**src/rtl/data_ram_arbiter.sv**
```systemverilog
// data_ram_arbiter
//   Shares the single data-SRAM port between the neurocore EX-stage load/store
//   path and a host loader. The core has fixed priority; a host wait counter
//   forces a one-cycle core stall so the host always makes progress.
//
// Ports
//   clk, rst_n                              clock, async active-low reset
//   core_en/core_we/core_addr/core_din      core request (combinational from EX)
//   core_dout                               core read data, cycle after issue
//   core_stall                              registered, core must hold while high
//   core_drop                               sticky: core_en seen during a stall
//   host_req/host_we/host_addr/host_wdata   host request, held until host_gnt
//   host_gnt                                combinational, host issued this cycle
//   host_rvalid/host_rdata                  host read return, rdata 0 when invalid
//   ram_en/ram_we/ram_addr/ram_din          SRAM request, all 0 when idle
//   ram_dout                                SRAM read data, 1 cycle latency
//
// state | meaning
// ------+-----------------------------------------------------------------
// ARB   | core wins when core_en; host served otherwise; count host losses
// STALL | one cycle: core_stall high, host served unconditionally
module data_ram_arbiter #(
   parameter int ADDR_W   = 16,
   parameter int DATA_W   = 32,
   parameter int MAX_WAIT = 8,
   parameter int WAIT_W   = 4
) (
   input  logic                  clk,
   input  logic                  rst_n,
   input  logic                  core_en,
   input  logic [DATA_W/8-1:0]   core_we,
   input  logic [ADDR_W-1:0]     core_addr,
   input  logic [DATA_W-1:0]     core_din,
   output logic [DATA_W-1:0]     core_dout,
   output logic                  core_stall,
   output logic                  core_drop,
   input  logic                  host_req,
   input  logic [DATA_W/8-1:0]   host_we,
   input  logic [ADDR_W-1:0]     host_addr,
   input  logic [DATA_W-1:0]     host_wdata,
   output logic                  host_gnt,
   output logic                  host_rvalid,
   output logic [DATA_W-1:0]     host_rdata,
   output logic                  ram_en,
   output logic [DATA_W/8-1:0]   ram_we,
   output logic [ADDR_W-1:0]     ram_addr,
   output logic [DATA_W-1:0]     ram_din,
   input  logic [DATA_W-1:0]     ram_dout
);

   localparam int NB = DATA_W / 8;
   localparam logic [WAIT_W-1:0] WAIT_LIMIT = WAIT_W'(MAX_WAIT);
   localparam logic [WAIT_W-1:0] WAIT_SAT   = {WAIT_W{1'b1}};

   typedef enum logic {ARB, STALL} state_t;
   typedef enum logic [1:0] {RD_NONE, RD_CORE, RD_HOST} owner_t;

   state_t            state;
   owner_t            rd_owner;
   logic [WAIT_W-1:0] wait_cnt;
   logic [WAIT_W-1:0] wait_inc;
   logic              core_issue;
   logic              host_issue;
   logic              host_lost;

   // Issue decisions are gated by rst_n so the RAM port and host_gnt drop to
   // zero the moment reset asserts, not at the next clock.
   always_comb begin
      core_issue = 1'b0;
      host_issue = 1'b0;
      host_lost  = 1'b0;
      if (rst_n) begin
         if (state == STALL) begin
            host_issue = host_req;
         end else begin
            core_issue = core_en;
            host_issue = host_req & ~core_en;
            host_lost  = host_req & core_en;
         end
      end
   end

   assign wait_inc = (wait_cnt == WAIT_SAT) ? wait_cnt : wait_cnt + 1'b1;

   always_comb begin
      ram_en   = core_issue | host_issue;
      ram_we   = '0;
      ram_addr = '0;
      ram_din  = '0;
      if (core_issue) begin
         ram_we   = core_we;
         ram_addr = core_addr;
         ram_din  = core_din;
      end else if (host_issue) begin
         ram_we   = host_we;
         ram_addr = host_addr;
         ram_din  = host_wdata;
      end
   end

   assign host_gnt    = host_issue;
   assign host_rvalid = (rd_owner == RD_HOST);
   assign host_rdata  = host_rvalid ? ram_dout : '0;
   assign core_dout   = (rd_owner == RD_CORE) ? ram_dout : '0;

   always_ff @(posedge clk or negedge rst_n) begin
      if (!rst_n) begin
         state      <= ARB;
         wait_cnt   <= '0;
         core_stall <= 1'b0;
         core_drop  <= 1'b0;
      end else begin
         case (state)
            ARB: begin
               if (host_lost) begin
                  wait_cnt <= wait_inc;
                  if (wait_inc == WAIT_LIMIT) begin
                     state      <= STALL;
                     core_stall <= 1'b1;
                  end
               end else begin
                  wait_cnt <= '0;
               end
            end
            STALL: begin
               // Core was told to hold; any request now is lost for good.
               if (core_en) core_drop <= 1'b1;
               state      <= ARB;
               core_stall <= 1'b0;
               wait_cnt   <= '0;
            end
            default: begin
               state      <= ARB;
               core_stall <= 1'b0;
               wait_cnt   <= '0;
            end
         endcase
      end
   end

   // Remembers who owns the data coming back on ram_dout next cycle.
   always_ff @(posedge clk or negedge rst_n) begin
      if (!rst_n)
         rd_owner <= RD_NONE;
      else if (core_issue && core_we == '0)
         rd_owner <= RD_CORE;
      else if (host_issue && host_we == '0)
         rd_owner <= RD_HOST;
      else
         rd_owner <= RD_NONE;
   end

   logic unused_nb;
   assign unused_nb = (NB == 0);

endmodule

```
**config.mk**
```make
export PLATFORM = asap7
export DESIGN_NAME = data_ram_arbiter
export DESIGN_NICKNAME = d
export VERILOG_FILES = /design/src/rtl/data_ram_arbiter.sv
export SDC_FILE = /design/constraint.sdc
export NUM_CORES = 1
export LEC_CHECK = 0
export ABC_CLOCK_PERIOD_IN_PS = 558
export BUFFER_PORTS_ARGS = -buffer_cell BUFx4_ASAP7_75t_R
export CAP_MARGIN = 20
export CORE_ASPECT_RATIO = 0.8
export CORE_MARGIN = 1
export CORE_UTILIZATION = 30
export CORNER = TC
export CTS_CLUSTER_SIZE = 20
export DETAILED_ROUTE_END_ITERATION = 8
export PLACE_DENSITY = 0.8
export SYNTH_ARGS = -nofsm -noshare
export SYNTH_HDL_FRONTEND = slang
export SYNTH_SLANG_ARGS = --single-unit
```
**constraint.sdc**
```tcl
# times in ps, capacitances in fF
create_clock -name clk -period 558 [get_ports clk]
set_input_delay 139.5 -clock clk [delete_from_list [all_inputs] [get_ports clk]]
set_output_delay 139.5 -clock clk [all_outputs]
set_load 5 [all_outputs]
```
## Word-level counts from Yosys, hierarchy flattened

Index checks and enable logic that the tools add are counted.
W data, S select, Z words.

- $add $sub $neg: 1
- Multiply operators: 0
- Divide/modulo/power cells: 0
- Magnitude comparators: 0
- Equal/unequal tests: 6
- Shift operators: 0
- Multiplexer cells: 25
- Bitwise logic cells: 5
- Reductions and logical operators: 6

Operators by type and width:

| kind | count |
|---|---|
| $mux W32 | 4 |
| $mux W16 | 2 |
| $mux W4 | 4 |
| $mux W1 | 10 |
| $eq A4 B4 Y1 const B | 2 |
| $logic_not A4 Y1 | 2 |
| $pmux W4 S2 | 1 |
| $add A4 B1 Y4 const B | 1 |
| $mux W2 | 2 |
| $ne A2 B2 Y1 const B | 2 |
| $pmux W1 S2 | 2 |
| $reduce_and A2 Y1 | 2 |
| $and A1 B1 Y1 | 2 |
| $eq A2 B1 Y1 const B | 1 |
| $eq A2 B2 Y1 const B | 1 |
| $logic_and A1 B1 Y1 | 2 |
| $not A1 Y1 | 2 |
| $or A1 B1 Y1 | 1 |

- Flip-flop bits (word level): 9
- Latch bits: 0
- Bits in writable memories: 0
- Memory bits (read-only): 0
- Memories kept: 0

## Depth between registers and ports, before layout

Gate-level depths: netlist of run 1.

- Word-level depth: 7
- Depth in mapped cells: 5
- Depth with buffers taken out: 3

## Worst setup path after synthesis of run 1

Ideal clock, no wire load.

- Path type: in2out
- Start: in rst_n
- End: out ram_din[23]
- Arrival time: 256.8 ps
- Data required time: 418.5 ps
- Slack: 161.7 ps
- Stages on the path: 4
- Cells stage by stage: OA211x2 -> BUFx6f -> BUFx6f -> AO22x2

- Cells in the longest elaborated chain, start to end: 3
- Elaborated cells between the ends (all ways): 4
- Those cells by class: 4 x mux

RTL lines:

| what | line | source |
|---|---|---|
| start: declaration | 29 | `input logic rst_n,` |
| $mux W1 | 72 | `if (rst_n) begin` |
| net host_gnt | 41 | `output logic host_gnt,` |
| $mux W32 | 94 | `end else if (host_issue) begin` |
| $mux W32 | 90 | `if (core_issue) begin` |
| end: declaration | 47 | `output logic [DATA_W-1:0] ram_din,` |

The timed path passes the listed nets, and every way through them passes these cells.

## Final worst setup path of run 1

- Start: reg rd_owner[0]
- End: out core_dout[25]

- Cells in the longest elaborated chain, start to end: 2

RTL lines:

| what | line | source |
|---|---|---|
| start: declaration | 59 | `owner_t rd_owner;` |
| start signal: assignment | 144 | `rd_owner <= RD_NONE;` |
| start signal: assignment | 146 | `rd_owner <= RD_CORE;` |
| start signal: assignment | 148 | `rd_owner <= RD_HOST;` |
| $eq A2 B1 Y1 | 104 | `assign core_dout = (rd_owner == RD_CORE) ? ram_dout : '0;` |
| $mux W32 | 104 |  |
| end: declaration | 34 | `output logic [DATA_W-1:0] core_dout,` |

Every way passes these cells.

==> results of run 1 <==
## worst register-to-register path: cells and delay by family (launching register included)
kind	cells	stage delay, ps
AOI/OAI and AO/OA	1	32
and+or+nand+nor	1	26
buffers and inverters	2	52
DFF	1	69
## state kept, by name, indices dropped and copies added, names as in the netlist
signal / flops
core_stall: 1
core_drop: 1
wait_cnt: 4
rd_owner: 2
state: 1
## through the flow
stage | instances | worst slack [ps] | util (%) | power [mW]
after floorplan | 190 | 161.7 | - | 0.03861
final | 489 | 82.09 | 71.23 | 0.09303
after detailed placement | 485 | 98.29 | 70.80 | 0.07991
after global routing | 489 | 68.41 | 71.23 | 0.09601
after CTS | 489 | 82.65 | 71.23 | 0.09349
after global placement | 485 | 101.9 | 70.80 | 0.07953
## cells in the final DEF, fill, tap and decap left out, types with 3 or more instances in the layout
master / n
BUFx2: 4
BUFx3: 3
OA21x2: 3
AND3x1: 65
BUFx4: 260
AO22x2: 49
AND2x2: 3
TIEHIx1: 9
AO22x1: 3
DFFASRHQNx1: 9
INVx1: 11
## cell families (layout without fill, tap and decap cells)
logic type | Yosys count | count (layout)
DFF | 9 | 9
and+or+nand+nor | 76 | 76
other | 1 | 9
xor gates and xnor gates | 1 | 1
buffers and inverters | 35 | 280
AOI/OAI and AO/OA | 60 | 60
## worst max-delay path by stage
stage	startpoint	endpoint	slack, ps
after floorplan	rst_n	ram_din[23]	162
after global placement	rst_n	ram_din[19]	102
after detailed placement	rst_n	ram_addr[15]	98
after CTS	rd_owner[0]	core_dout[16]	83
after global routing	rd_owner[0]	core_dout[9]	68
final	rd_owner[0]	core_dout[25]	82
## layer usage
metal  vias to the layer above  GRT usage (%)  share of wire [%]
M7                           -              0                  0
M6                           0              0                  0
M5                           0          7.261                 14
M4                         154          9.137                 17
M3                         361          20.09                 38
M2                        1525          22.93                 32
M1                        1194              -                  -
## cell type report
cell class                 instances  area [um2]
timing repair buffer             265       27.09
fill                             388       19.60
multi-input combinational        137       15.27
sequential                         9       3.412
tap                               54       1.575
inverter                          11      0.4811
tie                                9      0.3937
clock buffer                       4      0.2916
## power by group
| part | internal (mW) | total [mW] | switching, mW |
|---|---|---|---|
| Combinational | 0.0410 | 0.0687 | 0.0277 |
| Clock | 0.00723 | 0.0135 | 0.00626 |
| Sequential | 0.0107 | 0.0108 | 0.000154 |
==> results.json, run 1 <==
{
  "status": "completed",
  "timing.rr.end": "rd_owner[1]",
  "cts_buffers": 3,
  "ys.warnings.count": 1,
  "fin_crit_sh_pct": 85.29,
  "track_usage_pct": 11.96,
  "core-area_um2": 68.10,
  "root_buffer": "BUFx2",
  "synth_most_common_cell": "AND3x1",
  "ys_seq_area_share_pct": 16.04,
  "finalSetupTns_ps": 0,
  "end_kind": "output port",
  "dr_total_vias": 3234,
  "syn_avg_cell_area_um2": 0.1169,
  "powerDensity_nw_per_um2": 1918,
  "drcViolationCount": 0,
  "cp.required_ps": 419,
  "dp.final_hpwl_um": 987.8,
  "crit_fanout": 34,
  "reg2reg_slack_ps": 363,
  "yosysUniqueCellTypes": 20,
  "synthAdderAreaFrac_pct": 0,
  "global_route.overflow_total": 0,
  "synth.area.top_cells": "AO22x2 (34%), AND3x1 (27%), DFFASRHQNx1 (16%), BUFx2 (6.2%), INVx1 (2.3%)",
  "r2r_start": "state",
  "synth_top_cell_area_share_pct": 33.58,
  "yosys_register_bits": 9,
  "grt_pass1_vias": 2888,
  "cts_setup_buffers": 0,
  "clock_path_buffers": 2,
  "m3WireLength_um": 429,
  "grt_pass1_wl_um": 1646,
  "fp-row-count": 27,
  "tightest_slew_ps": 220.4,
  "htreeDepth": 1,
  "critPathSlowestCell": "INVx1",
  "antennaDiodeCount": 0,
  "cp-start-kind": "flip-flop",
  "vdd_drop_max_mv": 0.7610,
  "path_buf_inv": 3,
  "holdPathStages": 1,
  "place_congestion": 0.6096,
  "maxSlewHeadroom_pct": 31.13,
  "crit_chain": "BUFx3, INVx1, AND3x1, BUFx4",
  "m2_length_um": 362,
  "routed_wl_um": 1139,
  "synthSimpleGateAreaFrac_pct": 31.67,
  "path_class": "flip-flop to output port",
  "dr_wl_m4_um": 191,
  "io_pins": 261,
  "ant_nets": 0,
  "hp-start": "wait_cnt[3]",
  "finalSetupViolations": 0,
  "drt_iter0_drc": 64,
  "synth_cells": 182,
  "fmax_mhz": 2101,
  "hold_slack_ps": 67.18,
  "synth_area_um2": 21.27,
  "cts-hold-fix-buffers": 0,
  "max_stage_delay_ps": 114,
  "drive_gt1_share_pct": 75.86,
  "syn2layout_area_growth_pct": 128.0,
  "rsz0062_at_grt": "no",
  "die_height_um": 9.531,
  "max-cap-violations": 0,
  "slew_violations": 0,
  "synth_compound_area_share_pct": 39.34,
  "period_needed_ps": 475.9,
  "grt_max_degree": 52,
  "viasPerCell": 6.613,
  "clock_skew_ps": 2.443,
  "synthTopCellsByCount": "AND3x1 (65), AO22x2 (49), BUFx2 (18)",
  "p_leak_nw": 58.39,
  "path_depth": 4,
  "die_w_um": 11.41,
  "cts_num_sinks": 9,
  "wl_per_cell_um": 2.329,
  "hp-class": "flip-flop to flip-flop",
  "synth_area_leader_cell": "AO22x2",
  "clk_pin_slew_ps": 17,
  "synthArstFlopShare_pct": 100.0,
  "synth_comb_area_leader": "compound AO/OA/AOI/OAI gates",
  "cts_tree": "built",
  "design_area_um2": 48.51,
  "firstDrtPassIters": 3,
  "portBuffers": 260,
  "initial_utilization_pct": 31.24,
  "worstHoldEndpoint": "wait_cnt[3]",
  "worstPathArrival_ps": 336,
  "nNetsFinal": 576,
  "synth_ff_type": "DFFASRHQNx1",
  "clock_latency_ps": 38,
  "synthXorXnorAreaFrac_pct": 0.7539,
  "hold_violations": 0,
  "crit_family": "buffers and inverters",
  "reg2reg_depth": 4,
  "post_cts_resized": 0,
  "die_area_um2": 108.8,
  "dpl_cell_area_um2": 48.22
}
Power figures use the tool's default switching activity.
==> run 2: changes to the inputs <==
Settings changed: CTS_CLUSTER_DIAMETER from default to 40, PLACE_DENSITY 0.8 to default, PLACE_DENSITY_LB_ADDON from default to 0.1.
==> results.json, run 2 (synthesis results as in run 1) <==
{
  "status": "completed",
  "dp.final_hpwl_um": 971.6,
  "final.fill_count": 392,
  "vdd_drop_max_mv": 0.7617,
  "post_cts_resized": 0,
  "cts_setup_buffers": 0,
  "viasPerCell": 6.516,
  "layout_common_cells": "BUFx4 (260), AND3x1 (65), AO22x2 (49)",
  "multiInputGateArea_um2": 15.27,
  "core-area_um2": 68.10,
  "powerDensity_nw_per_um2": 1931,
  "clock_skew_ps": 2.403,
  "finalSetupTns_ps": 0,
  "p_leak_nw": 58.11,
  "period_needed_ps": 479.5,
  "nNetsFinal": 575,
  "place_ws_ps": 82.27,
  "max-cap-violations": 0,
  "root_buffer": "BUFx2",
  "grt_pass1_vias": 2999,
  "regArea_um2": 3.412,
  "hold_violations": 0,
  "die_w_um": 11.41,
  "finalSetupViolations": 0,
  "post-route-util_pct": 71.01,
  "cts-hold-fix-buffers": 0,
  "tightest_slew_ps": 212.8,
  "syn2layout_area_growth_pct": 127.4,
  "maxSlewHeadroom_pct": 33.49,
  "rsz0062_at_grt": "no",
  "wl_per_cell_um": 2.258,
  "hp-class": "flip-flop to flip-flop",
  "clock_path_buffers": 2,
  "initial_utilization_pct": 31.24,
  "end_kind": "output port",
  "grt_use_m2_pct": 21.19,
  "cpMostUsedCell": "BUFx4",
  "ant_nets": 0,
  "cts_tree": "built",
  "track_usage_pct": 11.57,
  "grt_pass1_wl_um": 1597,
  "use_m3_pct": 18.19,
  "portBuffers": 260,
  "fmax_mhz": 2085,
  "htreeDepth": 1,
  "routed_wl_um": 1102,
  "cp.required_ps": 419,
  "worstPathArrival_ps": 340,
  "m4_usage_pct": 10.55,
  "place_congestion": 0.6113,
  "path_buf_inv": 3,
  "crit_chain": "BUFx4, AND3x1, BUFx3, AO22x2, BUFx4",
  "max_stage_delay_ps": 58,
  "crit_fanout": 54,
  "fin_crit_sh_pct": 85.94,
  "die_height_um": 9.531,
  "power.total_mw": 0.09339,
  "cts_num_sinks": 9,
  "cp-start-kind": "input port",
  "slew_violations": 0,
  "drcViolationCount": 0,
  "top_regs": "wait_cnt (4), rd_owner (2)",
  "cts_buffers": 3,
  "clk_pin_slew_ps": 18,
  "antennaDiodeCount": 0,
  "largest_reg_flops": 4,
  "grt.busiest_layer": "M2",
  "drt_iter0_drc": 94,
  "die_area_um2": 108.8,
  "top_register": "wait_cnt",
  "grt_max_degree": 55,
  "dr_total_vias": 3180,
  "global_route.overflow_total": 0,
  "crit_family": "buffers and inverters",
  "fp-row-count": 27,
  "final_common_cell": "BUFx4",
  "io_pins": 261,
  "path_class": "input port to output port",
  "drive_gt1_share_pct": 75.81,
  "clock_latency_ps": 38,
  "critPathSlowestCell": "BUFx3",
  "setup_ws_ps": 78.48,
  "firstDrtPassIters": 3
}
==> run 2: cell count changes in the layout (fill, tap and decap cells not counted) <==
cell	change
BUFx6f	-1
==> run 2: layout make-up <==
cell class | count | share of cell area [%]
well taps | 54 | 3.256
tie cells | 9 | 0.8140
clock buffers | 4 | 0.6030
multi-input cells | 137 | 31.56
flip-flops and latches | 9 | 7.055
inverters | 11 | 0.9949
repair buffers | 264 | 55.71
==> run 2: metal layers <==
layer	wire length [um]	up-vias
M7	0	-
M6	0	0
M5	161	0
M4	232	156
M3	398	363
M2	310	1469
M1	-	1192
==> run 2: final timing paths <==
path	cells past startpoint	start	slack [ps]	endpoint
worst max-delay path	5	rst_n	78	ram_din[23]
worst min-delay path	1	wait_cnt[3]	67	wait_cnt[3]
worst max register to register	3	state	341	rd_owner[0]
worst min register to register	1	wait_cnt[3]	67	wait_cnt[3]
max in group asynchronous	1	rst_n	443	wait_cnt[0]
min in group asynchronous	1	rst_n	99	core_stall
==> run 2: power by group <==
part / total (mW) / leakage, nW / switching, mW / internal [mW]
logic: 0.0690 / 56.6 / 0.0281 / 0.0409
registers: 0.0108 / 1.27 / 0.000168 / 0.0106
clock network: 0.0136 / 0.273 / 0.00637 / 0.00724
==> run 2: through the flow <==
stage | hold slack [ps] | instances | instance area (um2)
after floorplan | 64.49 | 190 | 21.62
final | 67.12 | 488 | 48.36
after global placement | 66.78 | 484 | 48.07
after global routing | 70.24 | 488 | 48.36
after detailed placement | 67.78 | 484 | 48.07
after CTS | 67.15 | 488 | 48.36
==> run 2: worst reg2reg max path: cells and delay by family, from the launching register on <==
kind / cells / stage delay, ps
simple gates: 2 / 73
flops: 1 / 68
buf+inv: 1 / 58
==> run 3: changes to the inputs <==
Settings changed: CAP_MARGIN 20 to default, GPL_TIMING_DRIVEN from default to 0, HOLD_SLACK_MARGIN from default to 6.0.
==> results.json, run 3 (synthesis results as in run 1) <==
{
  "top_regs": "wait_cnt (4), rd_owner (2)",
  "cp.required_ps": 419,
  "die_w_um": 11.41,
  "post-route-util_pct": 73.45,
  "pwr-share-comb_pct": 74.1,
  "cts_buffers": 3,
  "die_area_um2": 108.8,
  "dp.final_hpwl_um": 1033,
  "tightest_slew_ps": 58.44,
  "htreeDepth": 1,
  "period_needed_ps": 467.1,
  "path_class": "input port to output port",
  "io_pins": 261,
  "clk_pin_slew_ps": 17,
  "multiInputGateArea_um2": 15.27,
  "r2r_start": "state",
  "layout_common_cells": "BUFx4 (260), AND3x1 (65), AO22x2 (49)",
  "p_seq_share_pct": 11.4,
  "cts_num_sinks": 9,
  "clock_latency_ps": 39,
  "syn2layout_area_growth_pct": 135.2,
  "drt_iter0_drc": 91,
  "grt_pass1_vias": 3229,
  "root_buffer": "BUFx2",
  "max-cap-violations": 0,
  "setup_ws_ps": 90.90,
  "grt_max_degree": 14,
  "portBuffers": 260,
  "cts_tree": "built",
  "firstDrtPassIters": 4,
  "initial_utilization_pct": 31.24,
  "slew_violations": 0,
  "powerDensity_nw_per_um2": 1902,
  "routed_wl_um": 1127,
  "m2_length_um": 312,
  "worstSetupStartpoint": "rst_n",
  "clock_path_buffers": 2,
  "ant_nets": 0,
  "finalSetupTns_ps": 0,
  "track_usage_pct": 12.03,
  "end_kind": "output port",
  "global_route.overflow_total": 0,
  "largest_reg_flops": 4,
  "drive_gt1_share_pct": 76.87,
  "finalSetupViolations": 0,
  "rsz0062_at_grt": "no",
  "antennaDiodeCount": 0,
  "final_common_cell": "BUFx4",
  "fp-row-count": 27,
  "cts-hold-fix-buffers": 0,
  "m3WireLength_um": 425,
  "maxSlewHeadroom_pct": 81.74,
  "dr_total_vias": 3223,
  "place_ws_ps": 91.25,
  "p_clk_share_pct": 14.5,
  "crit_fanout": 13,
  "status": "completed",
  "place_congestion": 0.6105,
  "cts_setup_buffers": 0,
  "final.fill_count": 405,
  "grt_pass1_wl_um": 1655,
  "cp-start-kind": "input port",
  "wl_per_cell_um": 2.219,
  "dr_wl_m4_um": 249,
  "regArea_um2": 3.412,
  "vdd_drop_max_mv": 0.7281,
  "hold_violations": 0,
  "hp-class": "flip-flop to flip-flop",
  "nNetsFinal": 595,
  "viasPerCell": 6.344,
  "worstPathArrival_ps": 328,
  "swShare_pct": 37.03,
  "clock_skew_ps": 2.987,
  "core-area_um2": 68.10,
  "fin_crit_sh_pct": 83.71,
  "fmax_mhz": 2141,
  "hp-start": "core_drop",
  "intPower_mw": 0.05986,
  "top_register": "wait_cnt",
  "die_height_um": 9.531,
  "post_cts_resized": 0,
  "p_leak_nw": 60.82,
  "drcViolationCount": 0,
  "p_sw_mw": 0.03524
}
-- run 3: cell types whose count changed in the layout (fill, tap and decap cells not counted), sizes merged --
cell / before / now
BUF: 268 / 288
-- run 3: routing by layer --
metal	part of all wire (%)	vias up	GRT usage, %
M2	28	1460	20.43
M6	0	0	0
M3	38	376	20.06
M7	0	-	0
M1	-	1232	-
M4	22	151	12.24
M5	12	4	7.419
-- run 3: layout make-up --
class | instances | share of cell area, %
Buffer | 24 | 4.139
Clock buffer | 4 | 0.5829
Inverter | 11 | 0.9618
Multi-Input combinational cell | 137 | 30.52
Sequential cell | 9 | 6.820
Tap cell | 54 | 3.148
Tie cell | 9 | 0.7869
Timing Repair Buffer | 260 | 53.05
-- run 3: worst paths after layout --
| path | to | slack [ps] | depth (start not counted) |
|---|---|---|---|
| setup / recovery | ram_din[5] | 91 | 6 |
| hold / removal | core_drop | 67 | 2 |
| setup reg to reg | rd_owner[0] | 353 | 4 |
| hold reg to reg | core_drop | 67 | 2 |
| max in group asynchronous | rd_owner[1] | 444 | 1 |
| min in group asynchronous | core_stall | 97 | 1 |
-- run 3: power groups by stage --
stage | clock network (mW) | logic [mW] | registers, mW
after floorplan | 0 | 0.0275 | 0.0111
after global placement | 0 | 0.0703 | 0.0111
after detailed placement | 0 | 0.0706 | 0.0111
after CTS | 0.0140 | 0.0707 | 0.0108
after global routing | 0.0146 | 0.0726 | 0.0108
final | 0.0138 | 0.0705 | 0.0109
-- run 3: stage by stage --
| stage | power (mW) | cell area, um2 | instances | hold WS, ps |
|---|---|---|---|---|
| 5_1_grt | 0.09806 | 50.02 | 508 | 69.36 |
| 4_1_cts | 0.09558 | 50.02 | 508 | 67.50 |
| 3_3_place_gp | 0.08144 | 49.73 | 504 | 67.00 |
| 6_report | 0.09516 | 50.02 | 508 | 66.94 |
| 3_5_place_dp | 0.08175 | 49.73 | 504 | 67.96 |
| 2_1_floorplan | 0.03861 | 21.62 | 190 | 64.49 |
-- run 3: worst max-delay path: stages --
cell,delay [ps]
BUFx4,32
OA211x2,45
BUFx6f,24
BUFx4f,25
AO22x2,28
BUFx4,31
